Note: the PDK is modified. The flow below ran on IHP SG13G2 with a modified .lib file, in which the cells' delays, pin capacitances and power were randomly rescaled. The results are therefore not those of the original IHP SG13G2. The other PDK files (.lef, .gds, wire RC) are unchanged.

### src/rtl/sdf_bf_stage.sv
// Radix-2 single-path delay-feedback butterfly stage with twiddle multiply.
// Optional macro SDF_STAGE_SAT_EN: clamp out-of-range results instead of wrapping.
module sdf_bf_stage #(
  parameter int WIDTH_IN  = 12,
  parameter int WIDTH_OUT = 13,
  parameter int DELAY     = 32,
  parameter int WIDTH_TW  = 10,
  parameter int TW_SHIFT  = 8,
  parameter int TW_ADDR_W = 9,
  parameter int TW_STRIDE = 1
) (
  input  logic                        clk,
  input  logic                        rstn,
  input  logic                        in_valid,
  output logic                        in_ready,
  input  logic signed [WIDTH_IN-1:0]  in_i,
  input  logic signed [WIDTH_IN-1:0]  in_q,
  input  logic                        in_last,
  output logic [TW_ADDR_W-1:0]        tw_addr,
  input  logic signed [WIDTH_TW-1:0]  tw_re,
  input  logic signed [WIDTH_TW-1:0]  tw_im,
  output logic                        out_valid,
  output logic signed [WIDTH_OUT-1:0] out_i,
  output logic signed [WIDTH_OUT-1:0] out_q,
  output logic                        out_last,
  output logic                        ovf
);

  localparam int CW = $clog2(2 * DELAY);
  localparam int AW = (DELAY > 1) ? $clog2(DELAY) : 1;
  localparam int DW = WIDTH_IN + 1;
  localparam int PW = WIDTH_IN + WIDTH_TW + 3;
  localparam int RW = (PW > WIDTH_OUT) ? PW : WIDTH_OUT + 1;
  localparam logic [CW-1:0] LAST_CNT  = CW'(2 * DELAY - 1);
  localparam logic [CW-1:0] HALF_CNT  = CW'(DELAY);
  localparam logic [CW-1:0] DRAIN_END = CW'(DELAY - 1);
  localparam logic [CW-1:0] IDX_MASK  = CW'(DELAY - 1);
  localparam logic [TW_ADDR_W-1:0] STRIDE = TW_ADDR_W'(TW_STRIDE);
  localparam logic signed [RW-1:0] RND =
    (TW_SHIFT > 0) ? (RW'(1) << ((TW_SHIFT > 0) ? TW_SHIFT - 1 : 0)) : RW'(0);
`ifdef SDF_STAGE_SAT_EN
  localparam logic signed [WIDTH_OUT-1:0] OUT_MAX = {1'b0, {(WIDTH_OUT-1){1'b1}}};
  localparam logic signed [WIDTH_OUT-1:0] OUT_MIN = {1'b1, {(WIDTH_OUT-1){1'b0}}};
`endif

  typedef enum logic [0:0] {ST_RUN = 1'b0, ST_DRAIN = 1'b1} state_e;

  state_e                 state_q, state_d;
  logic [CW-1:0]          cnt_q, cnt_d;
  logic                   fifo_full_q, fifo_full_d;
  logic                   ovf_q, ovf_d;
  logic [TW_ADDR_W-1:0]   tw_addr_q, tw_addr_d;

  logic signed [DW-1:0]   mem_i [DELAY];
  logic signed [DW-1:0]   mem_q [DELAY];
  logic [AW-1:0]          idx_s;
  logic signed [DW-1:0]   head_i_s, head_q_s, ext_i_s, ext_q_s;
  logic signed [DW-1:0]   sum_i_s, sum_q_s, diff_i_s, diff_q_s;
  logic signed [DW-1:0]   wr_i_s, wr_q_s;
  logic                   xfer_s, fill_s, wr_en_s;
  logic                   emit_s, emit_tw_s, emit_last_s, proto_err_s;

  logic                   s1_valid_q, s1_tw_q, s1_last_q;
  logic signed [DW-1:0]   s1_i_q, s1_q_q;
  logic                   s2_valid_q, s2_tw_q, s2_last_q;
  logic signed [DW-1:0]   s2_i_q, s2_q_q;

  logic signed [RW-1:0]   prod_re_s, prod_im_s, res_i_s, res_q_s;
  logic                   range_err_s;

  logic                   out_valid_q, out_last_q;
  logic signed [WIDTH_OUT-1:0] out_i_q, out_q_q;

  function automatic logic fits(input logic signed [RW-1:0] v);
    logic [RW-WIDTH_OUT:0] hi;
    hi = v[RW-1:WIDTH_OUT-1];
    return (&hi) || (~|hi);
  endfunction

  function automatic logic signed [WIDTH_OUT-1:0] narrow(input logic signed [RW-1:0] v);
`ifdef SDF_STAGE_SAT_EN
    if (!fits(v)) begin
      return v[RW-1] ? OUT_MIN : OUT_MAX;
    end else begin
      return v[WIDTH_OUT-1:0];
    end
`else
    return v[WIDTH_OUT-1:0];
`endif
  endfunction

  assign idx_s    = AW'(cnt_q & IDX_MASK);
  assign head_i_s = mem_i[idx_s];
  assign head_q_s = mem_q[idx_s];
  assign ext_i_s  = DW'(in_i);
  assign ext_q_s  = DW'(in_q);
  assign sum_i_s  = head_i_s + ext_i_s;
  assign sum_q_s  = head_q_s + ext_q_s;
  assign diff_i_s = head_i_s - ext_i_s;
  assign diff_q_s = head_q_s - ext_q_s;
  assign xfer_s   = (state_q == ST_RUN) && in_valid;
  assign fill_s   = (cnt_q < HALF_CNT);

  // Control: counter, fill/butterfly half selection, RUN/DRAIN sequencing.
  always_comb begin
    state_d     = state_q;
    cnt_d       = cnt_q;
    fifo_full_d = fifo_full_q;
    wr_en_s     = 1'b0;
    wr_i_s      = ext_i_s;
    wr_q_s      = ext_q_s;
    emit_s      = 1'b0;
    emit_tw_s   = 1'b0;
    emit_last_s = 1'b0;
    proto_err_s = 1'b0;
    case (state_q)
      ST_RUN: begin
        if (xfer_s) begin
          cnt_d   = cnt_q + CW'(1);
          wr_en_s = 1'b1;
          if (fill_s) begin
            emit_s    = fifo_full_q;
            emit_tw_s = 1'b1;
          end else begin
            wr_i_s      = diff_i_s;
            wr_q_s      = diff_q_s;
            emit_s      = 1'b1;
            fifo_full_d = fifo_full_q | (cnt_q == LAST_CNT);
          end
          // A misplaced last leaves the FIFO half-updated, so nothing is drained.
          if (in_last) begin
            state_d     = ST_DRAIN;
            cnt_d       = '0;
            proto_err_s = (cnt_q != LAST_CNT);
            fifo_full_d = (cnt_q == LAST_CNT);
          end else begin
            state_d = ST_RUN;
          end
        end else begin
          cnt_d = cnt_q;
        end
      end
      ST_DRAIN: begin
        emit_s      = fifo_full_q;
        emit_tw_s   = 1'b1;
        emit_last_s = (cnt_q == DRAIN_END);
        if (cnt_q == DRAIN_END) begin
          state_d     = ST_RUN;
          cnt_d       = '0;
          fifo_full_d = 1'b0;
        end else begin
          cnt_d = cnt_q + CW'(1);
        end
      end
      default: begin
        state_d     = ST_RUN;
        cnt_d       = '0;
        fifo_full_d = 1'b0;
      end
    endcase
  end

  assign tw_addr_d = (emit_s && emit_tw_s) ? (TW_ADDR_W'(idx_s) * STRIDE) : tw_addr_q;

  // Twiddle multiply, round half-up, then select bypass or twiddle result.
  always_comb begin
    prod_re_s = RW'(s2_i_q) * RW'(tw_re) - RW'(s2_q_q) * RW'(tw_im);
    prod_im_s = RW'(s2_i_q) * RW'(tw_im) + RW'(s2_q_q) * RW'(tw_re);
    if (s2_tw_q) begin
      res_i_s = (prod_re_s + RND) >>> TW_SHIFT;
      res_q_s = (prod_im_s + RND) >>> TW_SHIFT;
    end else begin
      res_i_s = RW'(s2_i_q);
      res_q_s = RW'(s2_q_q);
    end
    range_err_s = s2_valid_q && (!fits(res_i_s) || !fits(res_q_s));
  end

  assign ovf_d = ovf_q | proto_err_s | range_err_s;

  // Feedback FIFO storage; contents are don't-care until the first fill.
  always_ff @(posedge clk) begin
    if (wr_en_s) begin
      mem_i[idx_s] <= wr_i_s;
      mem_q[idx_s] <= wr_q_s;
    end
  end

  // Control state and sticky overflow.
  always_ff @(posedge clk or negedge rstn) begin
    if (!rstn) begin
      state_q     <= ST_RUN;
      cnt_q       <= '0;
      fifo_full_q <= 1'b0;
      ovf_q       <= 1'b0;
      tw_addr_q   <= '0;
    end else begin
      state_q     <= state_d;
      cnt_q       <= cnt_d;
      fifo_full_q <= fifo_full_d;
      ovf_q       <= ovf_d;
      tw_addr_q   <= tw_addr_d;
    end
  end

  // Three-stage datapath: emit, wait for ROM data, multiply/round/register.
  always_ff @(posedge clk or negedge rstn) begin
    if (!rstn) begin
      s1_valid_q  <= 1'b0;
      s1_tw_q     <= 1'b0;
      s1_last_q   <= 1'b0;
      s1_i_q      <= '0;
      s1_q_q      <= '0;
      s2_valid_q  <= 1'b0;
      s2_tw_q     <= 1'b0;
      s2_last_q   <= 1'b0;
      s2_i_q      <= '0;
      s2_q_q      <= '0;
      out_valid_q <= 1'b0;
      out_last_q  <= 1'b0;
      out_i_q     <= '0;
      out_q_q     <= '0;
    end else begin
      s1_valid_q <= emit_s;
      s1_tw_q    <= emit_tw_s;
      s1_last_q  <= emit_s & emit_last_s;
      if (emit_s) begin
        s1_i_q <= emit_tw_s ? head_i_s : sum_i_s;
        s1_q_q <= emit_tw_s ? head_q_s : sum_q_s;
      end
      s2_valid_q  <= s1_valid_q;
      s2_tw_q     <= s1_tw_q;
      s2_last_q   <= s1_last_q;
      s2_i_q      <= s1_i_q;
      s2_q_q      <= s1_q_q;
      out_valid_q <= s2_valid_q;
      out_last_q  <= s2_valid_q & s2_last_q;
      if (s2_valid_q) begin
        out_i_q <= narrow(res_i_s);
        out_q_q <= narrow(res_q_s);
      end
    end
  end

  assign in_ready  = (state_q == ST_RUN);
  assign tw_addr   = tw_addr_q;
  assign out_valid = out_valid_q;
  assign out_i     = out_i_q;
  assign out_q     = out_q_q;
  assign out_last  = out_last_q;
  assign ovf       = ovf_q;

endmodule

### config.mk
export PLATFORM = ihp-sg13g2
export DESIGN_NAME = sdf_bf_stage
export DESIGN_NICKNAME = d
export VERILOG_FILES = /design/src/rtl/sdf_bf_stage.sv
export SDC_FILE = /design/constraint.sdc
export NUM_CORES = 2
export LEC_CHECK = 0
export ABC_CLOCK_PERIOD_IN_PS = 5500
export BUFFER_PORTS_ARGS = -buffer_cell sg13g2_buf_2
export CORE_UTILIZATION = 35
export CTS_CLUSTER_DIAMETER = 100
export DETAILED_ROUTE_END_ITERATION = 10
export LIB_FILES = /design/modified/sg13g2_stdcell_typ_1p20V_25C.lib
export SYNTH_ARGS = -nofsm -noshare
export SYNTH_HDL_FRONTEND = slang
export SYNTH_SLANG_ARGS = --single-unit
### constraint.sdc
create_clock -name clk -period 5.5 [get_ports clk]
set_input_delay 0.275 -clock clk [delete_from_list [all_inputs] [get_ports clk]]
set_output_delay 0.275 -clock clk [all_outputs]
set_load 0.05 [all_outputs]
### ihp-sg13g2_excerpts/config.mk
# Some lines of ihp-sg13g2/config.mk
# A value set with ?= is a default, which the design's own settings replace.
export DONT_USE_CELLS += \
sg13g2_lgcp_1 \
sg13g2_sighold \
sg13g2_slgcp_1 \
sg13g2_dfrbp_2
export MIN_ROUTING_LAYER    ?= Metal2
export MAX_ROUTING_LAYER    ?= Metal5
### ihp-sg13g2_excerpts/tech.lef
# Some lines of ihp-sg13g2/lef/sg13g2_tech.lef
LAYER Metal1
  TYPE ROUTING ;
  DIRECTION HORIZONTAL ;
  PITCH 0.42 ;
  WIDTH 0.16 ;
END Metal1
LAYER Metal2
  TYPE ROUTING ;
  DIRECTION VERTICAL ;
  PITCH 0.48 ;
  WIDTH 0.20 ;
END Metal2
LAYER Metal3
  TYPE ROUTING ;
  DIRECTION HORIZONTAL ;
  PITCH 0.42 ;
  WIDTH 0.20 ;
END Metal3
LAYER Metal4
  TYPE ROUTING ;
  DIRECTION VERTICAL ;
  PITCH 0.48 ;
  WIDTH 0.20 ;
END Metal4
LAYER Metal5
  TYPE ROUTING ;
  DIRECTION HORIZONTAL ;
  PITCH 0.42 ;
  WIDTH 0.20 ;
END Metal5
# Some lines of ihp-sg13g2/lef/sg13g2_stdcell.lef
SITE CoreSite
  CLASS CORE ;
  SIZE 0.48 BY 3.78 ;
END CoreSite
### ihp-sg13g2_excerpts/setRC.tcl
# Some lines of ihp-sg13g2/setRC.tcl
# kohm/um and pF/um, for estimates until the routed wires are extracted.
set_layer_rc -layer Metal2 -resistance 2.53519E-03 -capacitance 1.69121E-04
set_layer_rc -layer Metal3 -resistance 1.54329E-03 -capacitance 1.82832E-04
set_layer_rc -layer Metal4 -resistance 6.31424E-04 -capacitance 1.66454E-04
set_layer_rc -layer Metal5 -resistance 6.84051E-04 -capacitance 8.57431E-05
set_wire_rc -signal -resistance 2.07259E-03 -capacitance 1.73072E-04
set_wire_rc -clock -resistance 2.48603E-03 -capacitance 1.44812E-04
### ihp-sg13g2_excerpts/modified/cells.lib
/* modified .lib (not the original values) */
/* An excerpt, not the whole library; the values are the modified ones that the flow read. It holds,
   for a selection of cell families, the type with the most instances after synthesis. Some cells of
   the worst setup path after synthesis are included. Some of that path's arcs have their delay
   table, with only the index points near the path's slews and loads. Of an arc's conditions, only
   those that set its delay on the path are kept. The other tables are samples, cut to their first
   index points. Other cells, attributes and tables are omitted. */
/* /design/modified/sg13g2_stdcell_typ_1p20V_25C.lib (modified) */
library (sg13g2_stdcell_typ_1p20V_25C) {
  delay_model : table_lookup;
  capacitive_load_unit (1,pf);
  leakage_power_unit : "1pW";
  time_unit : "1ns";
  voltage_unit : "1V";
  input_threshold_pct_fall : 50;
  input_threshold_pct_rise : 50;
  nom_voltage : 1.2;
  output_threshold_pct_fall : 50;
  output_threshold_pct_rise : 50;
  slew_lower_threshold_pct_fall : 20;
  slew_lower_threshold_pct_rise : 20;
  slew_upper_threshold_pct_fall : 80;
  slew_upper_threshold_pct_rise : 80;
  power_lut_template (POWER_7x7ds1) {
    variable_1 : input_transition_time;
    variable_2 : total_output_net_capacitance;
  }
  lu_table_template (TIMING_DELAY_7x7ds1) {
    variable_1 : input_net_transition;
    variable_2 : total_output_net_capacitance;
  }
  power_lut_template (passive_POWER_7x1ds1) {
    variable_1 : input_transition_time;
  }
  cell (sg13g2_a21oi_1) {
    area : 9.072;
    cell_leakage_power : 155.689;
    pin (Y) {
      direction : "output";
      function : "!((A1*A2)+B1)";
      max_capacitance : 0.3;
    }
    pin (A1) {
      direction : "input";
      capacitance : 0.00385782;
    }
    pin (A2) {
      direction : "input";
      capacitance : 0.00390335;
    }
    pin (B1) {
      direction : "input";
      capacitance : 0.00368421;
    }
  }
  cell (sg13g2_a221oi_1) {
    area : 14.5152;
    pin (Y) {
      direction : "output";
      function : "!((A1*A2)+(B1*B2)+C1)";
      max_capacitance : 0.3;
      timing () {
        related_pin : "A2";
        timing_sense : negative_unate;
        timing_type : combinational;
        when : "(A1 * B1 * !B2 * !C1)";
        cell_rise (TIMING_DELAY_7x7ds1) {
          index_1 ("0.0186, 0.0966");
          index_2 ("0.001, 0.0234");
          values ( \
            "0.115062, 0.308731", \
            "0.144421, 0.339309" \
          );
        }
      }
    }
    pin (A1) {
      direction : "input";
      capacitance : 0.00379718;
    }
    pin (A2) {
      direction : "input";
      capacitance : 0.00384316;
    }
    pin (B1) {
      direction : "input";
      capacitance : 0.0037434;
    }
    pin (B2) {
      direction : "input";
      capacitance : 0.00386636;
    }
    pin (C1) {
      direction : "input";
      capacitance : 0.00365555;
    }
  }
  cell (sg13g2_and2_1) {
    area : 9.072;
    cell_leakage_power : 166.508;
    pin (X) {
      direction : "output";
      function : "(A*B)";
      max_capacitance : 0.3;
      timing () {
        related_pin : "A";
        timing_sense : positive_unate;
        timing_type : combinational;
        cell_rise (TIMING_DELAY_7x7ds1) {
          index_1 ("0.0186, 0.0966, 0.174");
          index_2 ("0.001, 0.0234");
          values ( \
            "0.053701, 0.109416", \
            "0.0797746, 0.136278", \
            "0.0968849, 0.154058" \
          );
        }
      }
    }
    pin (A) {
      direction : "input";
      capacitance : 0.00272054;
    }
    pin (B) {
      direction : "input";
      capacitance : 0.00271365;
    }
  }
  cell (sg13g2_buf_1) {
    area : 7.2576;
    cell_leakage_power : 155.547;
    pin (X) {
      direction : "output";
      function : "A";
      max_capacitance : 0.3;
    }
    pin (A) {
      direction : "input";
      capacitance : 0.00203705;
    }
  }
  cell (sg13g2_buf_4) {
    area : 14.5152;
    pin (X) {
      direction : "output";
      function : "A";
      max_capacitance : 1.2;
      timing () {
        related_pin : "A";
        timing_sense : positive_unate;
        timing_type : combinational;
        cell_rise (TIMING_DELAY_7x7ds1) {
          index_1 ("0.0186, 0.0966");
          index_2 ("0.001, 0.0936, 0.156");
          values ( \
            "0.0644851, 0.13329, 0.17335", \
            "0.102431, 0.172312, 0.212164" \
          );
        }
      }
    }
    pin (A) {
      direction : "input";
      capacitance : 0.00333193;
    }
  }
  cell (sg13g2_dfrbpq_1) {
    area : 48.9888;
    cell_leakage_power : 821.931;
    pin (Q) {
      direction : "output";
      function : "IQ";
      max_capacitance : 0.3;
      timing () {
        related_pin : "CLK";
        timing_sense : non_unate;
        timing_type : rising_edge;
        cell_rise (TIMING_DELAY_7x7ds1) {
          index_1 ("0.0186, 0.0966, 0.174");
          index_2 ("0.001, 0.0234, 0.039");
          values ( \
            "0.201642, 0.285807, 0.341685", \
            "0.250109, 0.335016, 0.391043", \
            "0.283222, 0.367973, 0.423986" \
          );
        }
      }
    }
    pin (CLK) {
      direction : "input";
      capacitance : 0.0034898;
      internal_power () {
        rise_power (passive_POWER_7x1ds1) {
          index_1 ("0.0186, 0.0966");
          values ( \
            "0.00916884, 0.00884821" \
          );
        }
      }
    }
    pin (D) {
      direction : "input";
      capacitance : 0.00178872;
    }
    pin (RESET_B) {
      direction : "input";
      capacitance : 0.00640919;
    }
    ff (IQ,IQN) {
      clear : "RESET_B'";
      clocked_on : "CLK";
      next_state : "D";
    }
  }
  cell (sg13g2_inv_1) {
    area : 5.4432;
    cell_leakage_power : 137.977;
    pin (Y) {
      direction : "output";
      function : "!(A)";
      max_capacitance : 0.3;
      timing () {
        related_pin : "A";
        timing_sense : negative_unate;
        timing_type : combinational;
        cell_rise (TIMING_DELAY_7x7ds1) {
          index_1 ("0.0186, 0.0966");
          index_2 ("0.001, 0.0234, 0.039");
          values ( \
            "0.0176856, 0.0730113, 0.110198", \
            "0.0342567, 0.109546, 0.148214" \
          );
        }
      }
    }
    pin (A) {
      direction : "input";
      capacitance : 0.00301082;
    }
  }
  cell (sg13g2_mux2_1) {
    area : 18.144;
    pin (X) {
      direction : "output";
      function : "(!S*A0)+(S*A1)";
      max_capacitance : 0.3;
      timing () {
        related_pin : "S";
        timing_sense : negative_unate;
        timing_type : combinational;
        when : "(A0 * !A1)";
        cell_fall (TIMING_DELAY_7x7ds1) {
          index_1 ("0.174, 0.3294");
          index_2 ("0.001, 0.0234");
          values ( \
            "0.189401, 0.25397", \
            "0.219306, 0.283968" \
          );
        }
      }
    }
    pin (A0) {
      direction : "input";
      capacitance : 0.00350349;
    }
    pin (A1) {
      direction : "input";
      capacitance : 0.00363461;
    }
    pin (S) {
      direction : "input";
      capacitance : 0.00636339;
    }
  }
  cell (sg13g2_mux4_1) {
    area : 38.1024;
    cell_leakage_power : 781.158;
    pin (X) {
      direction : "output";
      function : "(A0*(!S0*!S1))+(A1*(S0*!S1))+(A2*(!S0*S1))+(A3*(S0*S1))";
      max_capacitance : 0.3;
    }
    pin (A0) {
      direction : "input";
      capacitance : 0.00350582;
    }
    pin (A1) {
      direction : "input";
      capacitance : 0.00347727;
    }
    pin (A2) {
      direction : "input";
      capacitance : 0.00350412;
    }
    pin (A3) {
      direction : "input";
      capacitance : 0.00358194;
    }
    pin (S0) {
      direction : "input";
      capacitance : 0.0103935;
    }
    pin (S1) {
      direction : "input";
      capacitance : 0.00632274;
    }
  }
  cell (sg13g2_nand2_1) {
    area : 7.2576;
    cell_leakage_power : 102.369;
    pin (Y) {
      direction : "output";
      function : "!(A*B)";
      max_capacitance : 0.3;
      timing () {
        related_pin : "B";
        timing_sense : negative_unate;
        timing_type : combinational;
        cell_fall (TIMING_DELAY_7x7ds1) {
          index_1 ("0.0186, 0.0966");
          index_2 ("0.001, 0.0234, 0.039");
          values ( \
            "0.0340091, 0.12433, 0.186103", \
            "0.0579036, 0.160108, 0.222642" \
          );
        }
      }
    }
    pin (A) {
      direction : "input";
      capacitance : 0.00279935;
    }
    pin (B) {
      direction : "input";
      capacitance : 0.00288878;
    }
  }
  cell (sg13g2_nor2_1) {
    area : 7.2576;
    cell_leakage_power : 172.481;
    pin (Y) {
      direction : "output";
      function : "!(A+B)";
      max_capacitance : 0.3;
    }
    pin (A) {
      direction : "input";
      capacitance : 0.00364882;
    }
    pin (B) {
      direction : "input";
      capacitance : 0.00350287;
    }
  }
  cell (sg13g2_nor3_2) {
    area : 16.3296;
    pin (Y) {
      direction : "output";
      function : "!(A+B+C)";
      max_capacitance : 0.6;
      timing () {
        related_pin : "B";
        timing_sense : negative_unate;
        timing_type : combinational;
        cell_fall (TIMING_DELAY_7x7ds1) {
          index_1 ("0.0966, 0.174, 0.3294");
          index_2 ("0.001, 0.0468");
          values ( \
            "0.0673259, 0.159904", \
            "0.0864827, 0.205354", \
            "0.112005, 0.274027" \
          );
        }
      }
    }
    pin (A) {
      direction : "input";
      capacitance : 0.00691163;
    }
    pin (B) {
      direction : "input";
      capacitance : 0.00690216;
    }
    pin (C) {
      direction : "input";
      capacitance : 0.00668622;
    }
  }
  cell (sg13g2_o21ai_1) {
    area : 9.072;
    cell_leakage_power : 163.366;
    pin (Y) {
      direction : "output";
      function : "!((A1+A2)*B1)";
      max_capacitance : 0.3;
      timing () {
        related_pin : "B1";
        timing_sense : negative_unate;
        timing_type : combinational;
        when : "(!A1 * A2)";
        cell_rise (TIMING_DELAY_7x7ds1) {
          index_1 ("0.0186, 0.0966");
          index_2 ("0.001, 0.0234");
          values ( \
            "0.01861, 0.0737427", \
            "0.0354943, 0.104552" \
          );
        }
      }
      internal_power () {
        related_pin : "B1";
        rise_power (POWER_7x7ds1) {
          index_1 ("0.0186, 0.0966, 0.174");
          index_2 ("0.001, 0.0234, 0.039");
          values ( \
            "0.00255469, 0.00332939, 0.00331789", \
            "0.00232333, 0.00297335, 0.00303214", \
            "0.00254701, 0.00275514, 0.00296083" \
          );
        }
      }
    }
    pin (A1) {
      direction : "input";
      capacitance : 0.00286582;
    }
    pin (A2) {
      direction : "input";
      capacitance : 0.00283951;
    }
    pin (B1) {
      direction : "input";
      capacitance : 0.00272819;
    }
  }
  cell (sg13g2_or2_1) {
    area : 9.072;
    cell_leakage_power : 181.534;
    pin (X) {
      direction : "output";
      function : "(A+B)";
      max_capacitance : 0.3;
    }
    pin (A) {
      direction : "input";
      capacitance : 0.00249344;
    }
    pin (B) {
      direction : "input";
      capacitance : 0.00232009;
    }
  }
  cell (sg13g2_or4_1) {
    area : 14.5152;
    pin (X) {
      direction : "output";
      function : "(A+B+C+D)";
      max_capacitance : 0.3;
      timing () {
        related_pin : "C";
        timing_sense : positive_unate;
        timing_type : combinational;
        cell_fall (TIMING_DELAY_7x7ds1) {
          index_1 ("0.0186, 0.0966");
          index_2 ("0.001, 0.0234");
          values ( \
            "0.224421, 0.341384", \
            "0.259018, 0.376843" \
          );
        }
      }
    }
    pin (A) {
      direction : "input";
      capacitance : 0.00261373;
    }
    pin (B) {
      direction : "input";
      capacitance : 0.00252212;
    }
    pin (C) {
      direction : "input";
      capacitance : 0.00248903;
    }
    pin (D) {
      direction : "input";
      capacitance : 0.00240611;
    }
  }
  cell (sg13g2_tiehi) {
    area : 7.2576;
    cell_leakage_power : 102.196;
    pin (L_HI) {
      direction : "output";
      function : "1";
    }
  }
  cell (sg13g2_xnor2_1) {
    area : 14.5152;
    cell_leakage_power : 220.087;
    pin (Y) {
      direction : "output";
      function : "!(A^B)";
      max_capacitance : 0.3;
      timing () {
        related_pin : "B";
        timing_sense : positive_unate;
        timing_type : combinational;
        when : "A";
        cell_rise (TIMING_DELAY_7x7ds1) {
          index_1 ("0.0186, 0.0966");
          index_2 ("0.001, 0.0234");
          values ( \
            "0.0728369, 0.144339", \
            "0.107354, 0.180468" \
          );
        }
      }
      timing () {
        related_pin : "B";
        timing_sense : non_unate;
        timing_type : combinational;
        cell_rise (TIMING_DELAY_7x7ds1) {
          index_1 ("0.0186, 0.0966, 0.174");
          index_2 ("0.001, 0.0234, 0.039");
          values ( \
            "0.0504398, 0.192825, 0.289149", \
            "0.0807198, 0.231359, 0.327994", \
            "0.0997102, 0.268032, 0.365704" \
          );
        }
      }
      internal_power () {
        related_pin : "B";
        rise_power (POWER_7x7ds1) {
          index_1 ("0.0186, 0.0966");
          index_2 ("0.001, 0.0234, 0.039");
          values ( \
            "0.0125684, 0.0125161, 0.012231", \
            "0.0120356, 0.0122847, 0.0122242" \
          );
        }
      }
    }
    pin (A) {
      direction : "input";
      capacitance : 0.00567801;
    }
    pin (B) {
      direction : "input";
      capacitance : 0.00513919;
    }
  }
}
# results with the modified .lib
* Use of the excerpt's cells after synthesis
** Cells by type
- nand2_1 :: number 1636, total area 11873.4 µm²
- o21ai_1 :: number 1352, total area 12265.3 µm²
- dfrbpq_1 :: number 932, total area 45657.6 µm²
- xnor2_1 :: number 895, total area 12991.1 µm²
- buf_1 :: number 809, total area 5871.4 µm²
- nor2_1 :: number 577, total area 4187.6 µm²
- a21oi_1 :: number 518, total area 4699.3 µm²
- mux4_1 :: number 209, total area 7963.4 µm²
- and2_1 :: number 171, total area 1551.3 µm²
- inv_1 :: number 167, total area 909.0 µm²
- or2_1 :: number 117, total area 1061.4 µm²
- buf_4 :: number 98, total area 1422.5 µm²
- a221oi_1 :: number 77, total area 1117.7 µm²
- mux2_1 :: number 55, total area 997.9 µm²
- or4_1 :: number 8, total area 116.1 µm²
- nor3_2 :: number 6, total area 98.0 µm²
- tiehi :: number 1, total area 7.3 µm²
- other types (25) :: number 1752, total area 21092.7 µm²
- total :: number 9380, total area 133883.0 µm²

* Slew, load and delay along the worst setup path after synthesis
No wires, ideal clock.
** Start of the path
- Path kind :: input port to flip-flop
- Arrival at the input port :: 0.2750 ns
** Arcs
- buf_8 :: pins A to X, edges rise to rise, slew at the input 0.0000 ns, output load 0.0373 pF, cell delay 0.0555 ns
- nand2_1 :: pins B to Y, edges rise to fall, slew at the input 0.0283 ns, output load 0.0056 pF, cell delay 0.0560 ns
- xnor2_1 :: pins A to Y, edges fall to rise, slew at the input 0.0514 ns, output load 0.0052 pF, cell delay 0.0972 ns
- xnor2_1 :: pins B to Y, edges rise to rise, slew at the input 0.0812 ns, output load 0.0035 pF, cell delay 0.1086 ns
- buf_4 :: pins A to X, edges rise to rise, slew at the input 0.0736 ns, output load 0.0303 pF, cell delay 0.1133 ns
- xnor2_1 :: pins A to Y, edges rise to rise, slew at the input 0.0444 ns, output load 0.0087 pF, cell delay 0.1171 ns
- xnor2_1 :: pins A to Y, edges rise to rise, slew at the input 0.1141 ns, output load 0.0125 pF, cell delay 0.1680 ns
- xor2_1 :: pins A to X, edges rise to rise, slew at the input 0.1477 ns, output load 0.0052 pF, cell delay 0.1603 ns
- xnor2_1 :: pins B to Y, edges rise to rise, slew at the input 0.0862 ns, output load 0.0035 pF, cell delay 0.1108 ns
- buf_4 :: pins A to X, edges rise to rise, slew at the input 0.0762 ns, output load 0.0282 pF, cell delay 0.1130 ns
- xnor2_1 :: pins A to Y, edges rise to rise, slew at the input 0.0427 ns, output load 0.0193 pF, cell delay 0.1837 ns
- mux2_1 :: pins S to X, edges rise to fall, slew at the input 0.2031 ns, output load 0.0027 pF, cell delay 0.1998 ns
- (+7 left out)
- or4_1 :: pins D to X, edges rise to rise, slew at the input 0.0950 ns, output load 0.0039 pF, cell delay 0.1384 ns
- a221oi_1 :: pins A2 to Y, edges rise to fall, slew at the input 0.0415 ns, output load 0.0076 pF, cell delay 0.0919 ns
- buf_8 :: pins A to X, edges fall to fall, slew at the input 0.1198 ns, output load 0.0240 pF, cell delay 0.1055 ns
- o21ai_1 :: pins B1 to Y, edges fall to rise, slew at the input 0.0257 ns, output load 0.0030 pF, cell delay 0.0252 ns
- nand4_1 :: pins B to Y, edges rise to fall, slew at the input 0.0480 ns, output load 0.0038 pF, cell delay 0.1003 ns
- a221oi_1 :: pins A2 to Y, edges fall to rise, slew at the input 0.0816 ns, output load 0.0105 pF, cell delay 0.2215 ns
- nor3_2 :: pins B to Y, edges rise to fall, slew at the input 0.1935 ns, output load 0.0097 pF, cell delay 0.1133 ns
- nor2_2 :: pins A to Y, edges fall to rise, slew at the input 0.0747 ns, output load 0.0052 pF, cell delay 0.0884 ns
- xnor2_1 :: pins B to Y, edges rise to rise, slew at the input 0.0567 ns, output load 0.0093 pF, cell delay 0.1197 ns
- or3_1 :: pins B to X, edges rise to rise, slew at the input 0.1288 ns, output load 0.0079 pF, cell delay 0.1788 ns
- a21oi_2 :: pins A2 to Y, edges rise to fall, slew at the input 0.0620 ns, output load 0.0024 pF, cell delay 0.0577 ns
- or4_1 :: pins C to X, edges fall to fall, slew at the input 0.0496 ns, output load 0.0018 pF, cell delay 0.2424 ns
** At the end point
- Arrival :: 4.2124 ns
- Data required time :: 5.3334 ns
- Setup slack :: 1.1210 ns

# results with the modified .lib
==> impl_metrics.ini <==
[status]
status = finished with violations
failing_checks = fanout limit

[final_layout]
drive_gt1_frac = 0.0445
final_cell_mix = 1634 x sg13g2_nand2_1, 1352 x sg13g2_o21ai_1, 927 x sg13g2_dfrbpq_1
layout.cells.most_common = sg13g2_nand2_1
layout.nets = 10400
syn2layout_area_growth_pct = 8.46
finish.instance_area_um2 = 145000
final_core_util = 0.381

[worst_setup_path]
worstRegToRegCells = 30
slowest_delay_ns = 0.32
critical-path-top-delay-family = simple AND/OR/NAND/NOR gates
timing.critical_path.fanout_max = 8
worst_ep_required_time_ns = 5.70
worstPathArrival_ns = 5.44
worst_setup_path_end_kind = flop
critPathKind = flop to flop
slowest_stage = sg13g2_dfrbpq_2
crit_cells = 30
worst_setup_path_start_kind = flop
crit_buf_inv = 5

[floorplanning]
starting_utilization_of_the_core_area = 0.351
die-area_um2 = 427000
num_ports = 87
dieWidth_um = 654
core_rows = 163
fp.coreArea_um2 = 381000
vertical_die_dimension_um = 654
floorplan.tapcells = 0

[global_route]
antenna_found_initial = 9
grt_first_pass_wirelength_mm = 476
number_of_global_route_vias_before_repair = 63900
overflow = 0
grt_max_degree = 17
global_route.usage.total = 0.0941

[synthesis]
yosysSeqAreaShare = 0.341
post_synthesis_cell_count = 9380
netlist_area_um2 = 134000
synth_top_flop_cell = sg13g2_dfrbpq_1
synth.distinct_cells = 42
number_of_synthesized_register_bits = 932
post_synth.cell_area_avg_um2 = 14.3
count_of_synthesis_stage_warnings_from_yosys = 1

[place]
post-dp-hpwl_mm = 261
routabilityCongestion = 0.561
input_output_buffers = 82
placement.cell_area_um2 = 136000

[clock_network]
clock-sinks = 932
cts_tree = built
clock_tree.htree_level_count = 5
cts_root_buf = sg13g2_buf_16
cts.reportedPaths.clkPinSlew_ns = 0.02
cts_buffers = 171
cts_max_path_buffers = 4
clkLatencyLatePin_ns = 0.38

[timing]
maxSlewHeadroom = 0.613
hold_violations = 0
worst-slew-pin-transition_ns = 0.970
report.final.setup_viol = 0
fmaxAchievable_ghz = 0.191
final-max-slew-violation-count = 0
fin_crit_ns = 5.24
post-route-period-util = 0.952
pins_over_their_fanout_limit = 1
rsz0062_at_grt = yes
finClkSkew_ns = 0.0285

[routing]
average_wire_per_standard_cell_um = 31.4
detail_route.vias_per_cell = 6.54
postRouteAntennaNets = 0
routed_wirelength_mm = 324
vias = 67600
remaining_drc_errors = 0
detailedRoute.firstIterationViolations = 5098
firstDrtPassIters = 5

[run]
max_cap_viol_count = 0

[hold_path]
hp-class = input port to flop
worst_hold_path.num_cells = 4
cell type report:
| class | instances | area, um^2 |
|---|---|---|
| Timing Repair Buffer | 1127 | 8680 |
| Multi-Input combinational cell | 7077 | 75600 |
| Inverter | 169 | 924 |
| Sequential cell | 932 | 45700 |
| Fill cell | 24000 | 236000 |
| Tie cell | 836 | 6070 |
| Clock inverter | 7 | 105 |
| Antenna cell | 4 | 21.8 |
| Clock buffer | 181 | 8150 |
layer usage:
| metal | vias to the layer above | wire [um] | track usage | share of wire |
|---|---|---|---|---|
| Metal1 | 33300 | - | - | - |
| Metal2 | 31400 | 161000 | 0.225 | 0.50 |
| Metal3 | 2812 | 140000 | 0.149 | 0.43 |
| Metal4 | 80 | 22600 | 0.00884 | 0.070 |
| Metal5 | - | 1070 | 0.000506 | 0.0033 |
through the flow:
stage / hold WS [ns] / setup slack (ns) / instances / TNS, ns
6_report: 0.180 / 0.264 / 10300 / 0
3_5_place_dp: 0.241 / 0.0116 / 10100 / 0
2_1_floorplan: 0.240 / 1.12 / 10200 / 0
4_1_cts: 0.0145 / 0.00977 / 10300 / 0
3_3_place_gp: 0.243 / 0.162 / 10100 / 0
5_1_grt: 0.0240 / -0.0955 / 10300 / -0.183
worst paths after layout:
kind                                           from              endpoint  slack [ns]
min in group asynchronous                      rstn   s2_i_q[0]$_DFF_PN0_        0.24
worst min-delay path                        in_last  cnt_q[5]$_DFFE_PN0P_        0.18
worst max register to register  s2_i_q[1]$_DFF_PN0_         ovf$_DFF_PN0_        0.26
max in group asynchronous                      rstn   s2_i_q[7]$_DFF_PN0_        3.89
worst max-delay path            s2_i_q[1]$_DFF_PN0_         ovf$_DFF_PN0_        0.26
worst min register to register    s1_tw_q$_DFF_PN0_     s2_tw_q$_DFF_PN0_        0.24
tightest hold or removal path: stages:
cell and delay [ns]:
sg13g2_buf_2 0.08, sg13g2_a21oi_1 0.07, sg13g2_nand2_1 0.04, sg13g2_o21ai_1 0.03
cells in the mapped netlist (19+ instances only):
cell,count,area [um^2]
sg13g2_nand2_1,1636,11900
sg13g2_o21ai_1,1352,12300
sg13g2_dfrbpq_1,932,45700
sg13g2_xnor2_1,895,13000
sg13g2_buf_1,809,5870
sg13g2_nor2_1,577,4190
sg13g2_a21oi_1,518,4700
sg13g2_xor2_1,277,4020
sg13g2_a22oi_1,233,2530
sg13g2_mux4_1,209,7960
sg13g2_buf_2,190,1720
sg13g2_and2_1,171,1550
sg13g2_inv_1,167,909
sg13g2_a21o_1,152,1930
sg13g2_nand2b_1,149,1350
sg13g2_nand3_1,134,1220
sg13g2_or2_1,117,1060
sg13g2_nand4_1,108,1180
sg13g2_nor3_1,108,980
sg13g2_nor2b_1,101,916
sg13g2_buf_4,98,1420
sg13g2_buf_8,89,2100
sg13g2_a221oi_1,77,1120
sg13g2_mux2_1,55,998
sg13g2_and3_1,42,533
sg13g2_nand3b_1,39,495
sg13g2_or3_1,30,381
sg13g2_and4_1,28,406
sg13g2_nor4_1,19,207
cell families after synthesis:
| kind of cell | share of synthesized area |
|---|---|
| other | 0.000108 |
| XOR/XNOR | 0.127 |
| AO/OA/AOI/OAI | 0.169 |
| flip-flops | 0.341 |
| AND/OR/NAND/NOR | 0.201 |
| multiplexers | 0.0671 |
| buffers and inverters | 0.0947 |
registers in the layout (all words and copies together) (netlist names), 5 cells and up:
register / cells
out_i: 13
s2_q_q: 13
tw_addr: 5
s1_q_q: 13
mem_q: 416
out_q: 13
s2_i_q: 13
s1_i_q: 13
cnt_q: 6
mem_i: 416
what timing repair did:
action	in CTS	in global routing
resized for setup	0	23
setup endpoints to repair	0	67
setup buffers	0	66
hold buffers	0	0
Power is left out: the tool's default activity adds up to more than one toggle a clock period on the data nets, which glitch-free logic cannot reach.
